$ cat src/rtl/instr_fetch.sv
// rtl/instr_fetch.sv - single-outstanding instruction fetch unit with next-pc redirect logic
module instr_fetch #(
    parameter logic [31:0] RESET_PC = 32'h0000_0000
) (
    input  logic        clk,
    input  logic        rst_n,
    output logic        imem_req_valid,
    output logic [31:0] imem_addr,
    input  logic        imem_req_ready,
    input  logic        imem_rsp_valid,
    input  logic [31:0] imem_rsp_data,
    output logic        instr_valid,
    output logic [31:0] instr,
    output logic [5:0]  opcode,
    output logic [31:0] pc_out,
    input  logic        instr_ready,
    input  logic        branch,
    input  logic        zero,
    input  logic        jump,
    input  logic        jal,
    input  logic        jr,
    input  logic [31:0] branch_offset,
    input  logic [31:0] jr_target,
    output logic        ra_wr_en,
    output logic [31:0] ra_wr_data,
    output logic        misalign_err
);

    typedef enum logic [1:0] {
        IDLE = 2'd0,
        REQ  = 2'd1,
        WAIT = 2'd2,
        HOLD = 2'd3
    } state_t;

    state_t      state;
    state_t      state_nxt;
    logic [31:0] pc;
    logic [31:0] pc_plus4;
    logic [31:0] next_pc;
    logic        retire;

    assign pc_plus4 = pc + 32'd4;
    assign retire   = (state == HOLD) && instr_ready;

    // jr wins over jump/jal, which win over a taken branch
    always_comb begin
        next_pc = pc_plus4;
        if (jr) begin
            next_pc = {jr_target[31:2], 2'b00};
        end else if (jump || jal) begin
            next_pc = {pc_plus4[31:28], instr[25:0], 2'b00};
        end else if (branch && zero) begin
            next_pc = pc_plus4 + (branch_offset << 2);
        end
    end

    always_comb begin
        state_nxt      = state;
        imem_req_valid = 1'b0;
        instr_valid    = 1'b0;
        case (state)
            IDLE: state_nxt = REQ;
            REQ: begin
                imem_req_valid = 1'b1;
                if (imem_req_ready) begin
                    state_nxt = WAIT;
                end
            end
            WAIT: begin
                if (imem_rsp_valid) begin
                    state_nxt = HOLD;
                end
            end
            HOLD: begin
                instr_valid = 1'b1;
                if (instr_ready) begin
                    state_nxt = REQ;
                end
            end
            default: state_nxt = IDLE;
        endcase
    end

    always_ff @(posedge clk or negedge rst_n) begin
        if (!rst_n) begin
            state        <= IDLE;
            pc           <= RESET_PC;
            instr        <= 32'd0;
            misalign_err <= 1'b0;
        end else begin
            state <= state_nxt;
            if ((state == WAIT) && imem_rsp_valid) begin
                instr <= imem_rsp_data;
            end
            if (retire) begin
                pc <= next_pc;
                if (jr && (jr_target[1:0] != 2'b00)) begin
                    misalign_err <= 1'b1;
                end
            end
        end
    end

    assign imem_addr  = pc;
    assign pc_out     = pc;
    assign opcode     = instr[31:26];
    assign ra_wr_en   = retire && jal;
    // link value is only driven during the strobe so it reads zero in reset
    assign ra_wr_data = ra_wr_en ? pc_plus4 : 32'd0;

endmodule

$ cat config.mk
export PLATFORM = ihp-sg13g2
export DESIGN_NAME = instr_fetch
export DESIGN_NICKNAME = d
export VERILOG_FILES = /design/src/rtl/instr_fetch.sv
export SDC_FILE = /design/constraint.sdc
export NUM_CORES = 1
export LEC_CHECK = 0
export ABC_AREA = 1
export BUFFER_PORTS_ARGS = -buffer_cell sg13g2_buf_1
export CORE_MARGIN = 22
export CORE_UTILIZATION = 52
export CTS_CLUSTER_SIZE = 4
export DETAILED_ROUTE_END_ITERATION = 7
export PLACE_DENSITY_LB_ADDON = 0.25
export REMOVE_ABC_BUFFERS = 1
export SKIP_CTS_REPAIR_TIMING = 1
export SKIP_LAST_GASP = 1
export SYNTH_ARGS = -nofsm -noshare
export SYNTH_HDL_FRONTEND = slang
export SYNTH_SLANG_ARGS = --single-unit
$ cat constraint.sdc
create_clock -name clk -period 3.9 [get_ports clk]
set_input_delay 0.195 -clock clk [delete_from_list [all_inputs] [get_ports clk]]
set_output_delay 0.195 -clock clk [all_outputs]
set_load 0.01 [all_outputs]
==> metrics.yaml, run 1 <==
fill_cells: 1026
tapcell.inserted: 0
path_clk_slew_ns: 0.03
ios: 244
mostFrequentLayoutCells: "buf_1 (292), inv_1 (110), nor2_1 (95)"
die-area_um2: 32600
syn_avg_cell_area_um2: 12.2
worstHoldPathCells: 2
grt_pass1_vias: 5765
worst_setup_path_start_kind: "flip-flop"
initial_utilization_pct: 53.7
route.detailed.drc: 0
rows: 35
grt_pass1_wl_mm: 39.1
nets: 1149
power.leakage_nw: 443
period_minus_slack_ns: 3.59
multiInputGateArea_um2: 5300
port-buffer-count: 235
end_kind: "output port"
p_per_area_nw_per_um2: 317
ant_nets: 0
yosysSeqAreaShare_pct: 32.9
wire_per_inst_um: 24.4
cpPeakStageDelay_ns: 0.23
status: "finished with violations"
clk_latency_ns: 0.34
timing.critical_path.buf_inv: 2
syn_inst: 796
r2r_setup_slack_ns: 0.32
grt_max_degree: 17
drive_above_1_share_pct: 6.53
timing.fmax_mhz: 279
required_ns: 3.70
avgViaCountPerCell: 5.33
ir_drop_v: 0.00468
overflow: 0
track_usage_pct: 10.5
path_class: "reg2out"
slew_violations: 0
tightest_slew_ns: 0.351
initialDrtViolationCount: 209
slew_headroom_pct: 86.0
finish.utilization_pct: 65.3
n_antenna_cell: 0
timing.final.crit_share_pct: 92.0
antenna_found_initial: 0
hold_path.class: "in2reg"
finalSetupViolCount: 0
synth-seq-cells: 65
first_pass_iters: 4
drv_fanout: 1
drv_cap: 0
die_height_um: 181
critical_path_depth: 25
gp_congestion: 0.609
layout_commonest_cell: "buf_1"
tns_ns: 0
path_max_fanout: 8
fp.dieW_um: 181
h-tree-depth: 4
fin_skew_ns: 0.0102
vias: 5628
cts.sinks: 65
core-area_um2: 18000
reg2reg_depth: 31
cp_top_family: "simple AND/OR/NAND/NOR gates"
dp_hpwl_mm: 21.4
clk_root_buffer_cell: "buf_4"
cts_tree: "done"
hold_viol_final: 0
crit_slowest_cell: "dfrbpq_2"
synthDistinctLibCells: 33
netlist_area_um2: 9690
syn_to_final_growth_pct: 21.5
violations: "max-fanout violations"
clockBufferDepth: 2
routed_wl_mm: 25.8
regArea_um2: 3190
arrival_ns: 3.39
finalPower_w: 0.00373
yosysWarnings: 1
cts_buffers: 17
==> worst paths after layout <==
kind                             endpoint               from
setup / recovery           ra_wr_data[30]       imem_addr[2]
hold / removal                  instr[18]  imem_rsp_data[18]
setup reg to reg            imem_addr[31]       imem_addr[2]
hold reg to reg              misalign_err       misalign_err
max in group asynchronous        instr[3]              rst_n
min in group asynchronous       instr[17]              rst_n
==> cells by family after synthesis <==
group                  count (synthesis)  share of synthesized area (%)
XOR/XNOR                              37                           5.54
flip-flops                            65                           32.9
AO/OA/AOI/OAI                        168                           15.9
multiplexers                          32                           5.99
AND/OR/NAND/NOR                      316                           27.3
other                                  1                         0.0749
buffers and inverters                177                           12.3
==> through the flow <==
stage          instances  hold WS [ns]  instance area (µm²)  setup WS, ns
2_1_floorplan        729         0.284                 9130         0.783
3_3_place_gp        1010         0.271                11200         0.345
3_5_place_dp        1010         0.282                11200         0.284
4_1_cts             1042        0.0210                11600         0.138
5_1_grt             1056      0.000519                11800       -0.0168
6_report            1056        0.0428                11800         0.314
==> report_power, final <==
part           switching [W]  internal [W]
logic               0.000974      0.000675
registers           0.000189       0.00135
clock network       0.000223      0.000321
==> flip-flops by register name, indices dropped and copies added (netlist names) <==
register and flops:
state 2, imem_addr 30, instr 32, misalign_err 1
==> synthesized netlist by cell type (all sizes together) <==
| cell | count | area [µm²] |
|---|---|---|
| xor2 | 7 | 102 |
| and2 | 1 | 9.07 |
| a22oi | 6 | 65.1 |
| dfrbpq | 65 | 3180 |
| nor4 | 1 | 10.9 |
| nor2 | 107 | 820 |
| xnor2 | 30 | 435 |
| nand2 | 114 | 907 |
| o21ai | 75 | 680 |
| a21oi | 85 | 771 |
| nand2b | 21 | 196 |
| nand4 | 1 | 10.9 |
| inv | 105 | 597 |
| nor2b | 23 | 216 |
| or3 | 1 | 12.7 |
| tielo | 1 | 7.26 |
| buf | 72 | 597 |
| nand3b | 3 | 38.1 |
| nand3 | 40 | 363 |
| nor3 | 4 | 58.1 |
| a21o | 1 | 12.7 |
| a221oi | 1 | 14.5 |
| mux2 | 32 | 581 |
==> metal layers <==
metal | up-vias | wire length (µm) | share of wire (%) | GRT usage (%)
Metal1 | 3057 | - | - | -
Metal2 | 2487 | 13100 | 51 | 25.1
Metal3 | 84 | 12200 | 47 | 17.6
Metal4 | 0 | 528 | 2.0 | 0.0959
Metal5 | - | 0 | 0 | 0
==> final cells by class <==
class | count | area share, %
clock inverters | 15 | 0.693
flip-flops and latches | 65 | 27.1
repair buffers | 295 | 18.4
multi-input cells | 553 | 45.0
tie cells | 6 | 0.370
inverters | 105 | 5.07
clock buffers | 17 | 3.33
(Power assumes the default switching activity.)
==> run 2: changes to the inputs <==
- CORE_MARGIN: 22 -> not set
==> run 2 against run 1 <==
Compared with the run above:
- the flow still finishes with violations (max-fanout violations)
- die area down 9.7%
- design area down 0.17%
- register-to-register slack improved by 0.07 ns
- sequential share of layout area is essentially flat
- non-clock buffer count up 1
- critical path depth is 6 higher
- sequential power about the same
- clock-buffer cell count unchanged
- first-iteration DRC count increased by 0.48%
- global-route usage is 0.51 points higher
==> metrics.yaml, run 2 (same netlist as run 1, synthesis figures left out) <==
first_pass_iters: 4  # unchanged
fin_skew_ns: 0.00540  # -0.00483 ns
vias: 5541  # -1.5%
clockBufferDepth: 2  # unchanged
tightest_slew_ns: 0.353  # +0.00166 ns
hold_viol_final: 0  # unchanged
rows: 35  # unchanged
track_usage_pct: 11.0  # +0.51 points
clk_latency_ns: 0.33  # about the same
grt_pass1_wl_mm: 37.1  # -5.1%
routed_wl_mm: 24.0  # -7.0%
p_per_area_nw_per_um2: 315  # -0.53%
die_height_um: 172  # -5.0%
layout_commonest_cell: "buf_1"
power.leakage_nw: 444  # +0.37%
required_ns: 4.11  # +0.41 ns
tapcell.inserted: 0  # unchanged
slew_violations: 0  # unchanged
min_from: "imem_rsp_data[9]"
crit_start: "imem_addr[2]"
nets: 1150  # +0.087%
clk_root_buffer_cell: "buf_4"
drv_cap: 0  # unchanged
gp_congestion: 0.595  # -2.4%
final_cells: 1057  # +0.095%
period_minus_slack_ns: 3.51  # -0.0810 ns
crit_slowest_cell: "dfrbpq_2"
antenna_found_initial: 0  # unchanged
n_antenna_cell: 0  # unchanged
arrival_ns: 3.72  # +0.33 ns
largest_reg_flops: 32  # unchanged
cts.sinks: 65  # unchanged
h-tree-depth: 4  # unchanged
path_clk_slew_ns: 0.03  # about the same
grt_max_degree: 17  # unchanged
cts_buffers: 17  # unchanged
avgViaCountPerCell: 5.24  # -1.6%
top_register: "instr"
status: "finished with violations"
mostFrequentLayoutCells: "buf_1 (296), inv_1 (110), nor2_1 (95)"
placed_cells: 1012  # +0.20%
path_max_fanout: 8  # unchanged
crit_top_cell: "nand2_2"
dp_hpwl_mm: 20.2  # -5.5%
r2r_start: "imem_addr[2]"
fp.dieW_um: 172  # -5.0%
ant_nets: 0  # unchanged
initial_utilization_pct: 53.9  # +0.19 points
wire_per_inst_um: 22.7  # -7.1%
finalSetupViolCount: 0  # unchanged
cpPeakStageDelay_ns: 0.23  # about the same
end_kind: "flip-flop"
port-buffer-count: 235  # unchanged
syn_to_final_growth_pct: 21.3
cts_tree: "done"
path_class: "reg2reg"
slew_headroom_pct: 85.9  # about the same
rsz0062_at_grt: "false"
die-area_um2: 29400  # -9.7%
tns_ns: 0  # unchanged
grt_pass1_vias: 5754  # -0.19%
route.detailed.drc: 0  # unchanged
overflow: 0  # unchanged
ir_drop_v: 0.00512  # +9.4%
core-area_um2: 18000  # -0.35%
multiInputGateArea_um2: 5300  # unchanged
worst_setup_path_start_kind: "flip-flop"
hold_path.class: "in2reg"
initialDrtViolationCount: 210  # +0.48%
drive_above_1_share_pct: 6.53  # about the same
finish.utilization_pct: 65.4  # +0.12 points
drv_fanout: 1  # unchanged
timing.fmax_mhz: 285  # +2.3%
regArea_um2: 3190  # unchanged
timing.final.crit_share_pct: 89.9  # -2.1 points
ios: 244  # unchanged
fill_cells: 992  # -3.3%
violations: "max-fanout violations"
-- run 2: changes by cell type in the layout (fill, tap and decap cells not counted), sizes merged --
cell	delta
dlygate4sd3	-3
buf	+4
-- run 2: final timing paths --
kind,to,slack [ns],cells past startpoint
min,instr[9],0.05,2
min reg2reg,misalign_err,0.29,2
max,imem_addr[31],0.39,31
min in group asynchronous,instr[28],0.06,1
max in group asynchronous,instr[2],2.84,5
max reg2reg,imem_addr[31],0.39,31
-- run 2: cell type report --
type / instances / area share [%]
flip-flops and latches: 65 / 27.1
clock buffers: 17 / 3.33
inverters: 105 / 5.08
tie cells: 6 / 0.370
repair buffers: 296 / 18.3
multi-input cells: 553 / 45.1
clock inverters: 15 / 0.695
-- run 2: critical path: cells and delay by family (launching register included) --
kind / cells / cell delay, ns
buf+inv: 1 / 0.10
simple gates: 28 / 2.83
flops: 1 / 0.23
xor+xnor: 1 / 0.12
compound gates: 1 / 0.09
-- run 2: through the flow --
stage | area (µm²) | total power [W] | hold WS (ns) | setup slack [ns]
6_report | 11800 | 0.00370 | 0.0511 | 0.395
5_1_grt | 11800 | 0.00399 | 0.0126 | 0.00583
4_1_cts | 11700 | 0.00372 | 0.0381 | 0.200
3_5_place_dp | 11200 | 0.00317 | 0.279 | 0.312
3_3_place_gp | 11200 | 0.00313 | 0.275 | 0.462
2_1_floorplan | 9130 | 0.00260 | 0.284 | 0.783
-- run 2: per-layer routing --
metal	vias to the layer above	GRT usage, %	wire length (µm)
Metal5	-	0	38
Metal2	2399	26.2	12200
Metal4	2	0	448
Metal3	81	18.6	11300
Metal1	3059	-	-
-- run 2: where the power goes --
part / internal, W / switching [W]
Clock: 0.000320 / 0.000221
Combinational: 0.000676 / 0.000953
Sequential: 0.00135 / 0.000186
==> run 3: changes to the inputs <==
- BUFFER_PORTS_ARGS: -buffer_cell sg13g2_buf_1 -> not set
- CELL_PAD_IN_SITES_DETAIL_PLACEMENT: not set -> 0
- CELL_PAD_IN_SITES_GLOBAL_PLACEMENT: not set -> 1
- CORE_UTILIZATION: 52 -> 47
- DONT_BUFFER_PORTS: not set -> 1
==> run 3 against run 2 <==
Compared with the run above:
- the flow still finishes with violations (max-fanout violations)
- combinational power shrank 25%
- global-route usage shrank 0.96 points
- via count fell by 11%
- core utilization down 14 points
- clock-buffer cell count unchanged
- setup slack better by 0.025 ns
- critical path depth down 6
==> metrics.yaml, run 3 (same netlist as run 1, synthesis figures left out) <==
status: "finished with violations"
violations: "max-fanout violations"
timing.final.ws_setup_ns: 0.420  # +0.0251 ns
arrival_ns: 3.29  # -0.43 ns
mostFrequentLayoutCells: "inv_1 (110), nor2_1 (94), nand2_1 (92)"
rsz0062_at_grt: "false"
syn_to_final_growth_pct: 6.25
power.leakage_nw: 657  # +48%
rows: 37  # +5.7%
period_minus_slack_ns: 3.48  # -0.0251 ns
wire_per_inst_um: 30.1  # +33%
finalSetupViolCount: 0  # unchanged
grt_max_degree: 66  # +49
slew_headroom_pct: 86.9  # +0.94 points
drv_fanout: 1  # unchanged
fill_cells: 1206  # +22%
drv_cap: 0  # unchanged
core-area_um2: 20000  # +11%
end_kind: "output port"
clk_latency_ns: 0.29  # -0.04 ns
initialDrtViolationCount: 252  # +20%
overflow: 0  # unchanged
die_height_um: 179  # +4.1%
fin_skew_ns: 0.00374  # -0.00166 ns
finish.utilization_pct: 51.5  # -14 points
dp_hpwl_mm: 19.2  # -4.9%
cts_buffers: 17  # unchanged
top_register: "instr"
die-area_um2: 31900  # +8.4%
timing.final.crit_share_pct: 89.2  # -0.64 points
hold_path.class: "in2async"
p_per_area_nw_per_um2: 371  # +18%
port-buffer-count: 0  # -100%
antenna_found_initial: 0  # unchanged
h-tree-depth: 4  # unchanged
grt_pass1_vias: 4982  # -13%
ir_drop_v: 0.00485  # -5.2%
vias: 4912  # -11%
tapcell.inserted: 0  # unchanged
required_ns: 3.70  # -0.41 ns
timing.fmax_mhz: 287  # +0.72%
cpPeakStageDelay_ns: 0.24  # about the same
hold_viol_final: 0  # unchanged
drive_above_1_share_pct: 8.83  # +2.3 points
fp.dieW_um: 179  # +4.1%
clockBufferDepth: 2  # unchanged
r2r_setup_slack_ns: 0.43  # +0.04 ns
avgViaCountPerCell: 6.11  # +17%
finalPower_w: 0.00382  # +3.2%
timing.critical_path.buf_inv: 2  # +1
tns_ns: 0  # unchanged
worst_hold_slack_ns: 0.00765  # -0.0435 ns
ios: 244  # unchanged
nets: 897  # -22%
grt_pass1_wl_mm: 35.6  # -4.2%
n_antenna_cell: 0  # unchanged
initial_utilization_pct: 48.4  # -5.5 points
path_clk_slew_ns: 0.03  # about the same
slew_violations: 0  # unchanged
largest_reg_flops: 32  # unchanged
cp_top_family: "simple AND/OR/NAND/NOR gates"
first_pass_iters: 4  # unchanged
gp_congestion: 0.558  # -6.1%
clk_root_buffer_cell: "buf_8"
routed_wl_mm: 24.2  # +1.1%
route.detailed.drc: 0  # unchanged
path_max_fanout: 6  # -2
track_usage_pct: 10.1  # -0.96 points
layout_commonest_cell: "inv_1"
worst_setup_path_start_kind: "flip-flop"
dpl_worst_slack_ns: 0.243  # -0.0694 ns
cts.sinks: 65  # unchanged
tightest_slew_ns: 0.329  # -0.0237 ns
ant_nets: 0  # unchanged
path_class: "reg2out"
crit_slowest_cell: "dfrbpq_2"
cts_tree: "done"
run 3: cell type report:
type,count,area [µm²],share of cell area (%)
Multi-Input combinational cell,553,5310,51.6
Sequential cell,65,3190,31.0
Clock buffer,17,749,7.28
Inverter,105,597,5.80
Timing Repair Buffer,43,328,3.19
Clock inverter,15,81.6,0.793
Tie cell,6,43.5,0.423
run 3: layer usage:
layer	vias to the layer above	global-route usage, %	wire [µm]
Metal5	-	0	0
Metal4	0	0.0568	451
Metal3	74	16.4	11000
Metal2	2284	24.5	12700
Metal1	2554	-	-
run 3: path summary, 6_finish.rpt:
check,startpoint,endpoint,cells past startpoint
worst min register to register,misalign_err,misalign_err,2
worst max-delay path,imem_addr[3],ra_wr_data[31],25
worst min-delay path,rst_n,instr[14],0
worst max register to register,imem_addr[3],imem_addr[31],35
min in group clk,imem_rsp_data[4],instr[4],1
max in group asynchronous,rst_n,imem_addr[17],1
run 3: where the power goes:
group	internal, W	switching (W)
Clock	0.000624	0.000276
Sequential	0.00135	0.000340
Combinational	0.000507	0.000723
Total	0.00248	0.00134
run 3: through the flow:
step / area [µm²] / instances
after floorplan: 9130 / 729
after global placement: 9390 / 765
after detailed placement: 9390 / 765
after CTS: 10200 / 797
after global routing: 10300 / 804
final: 10300 / 804
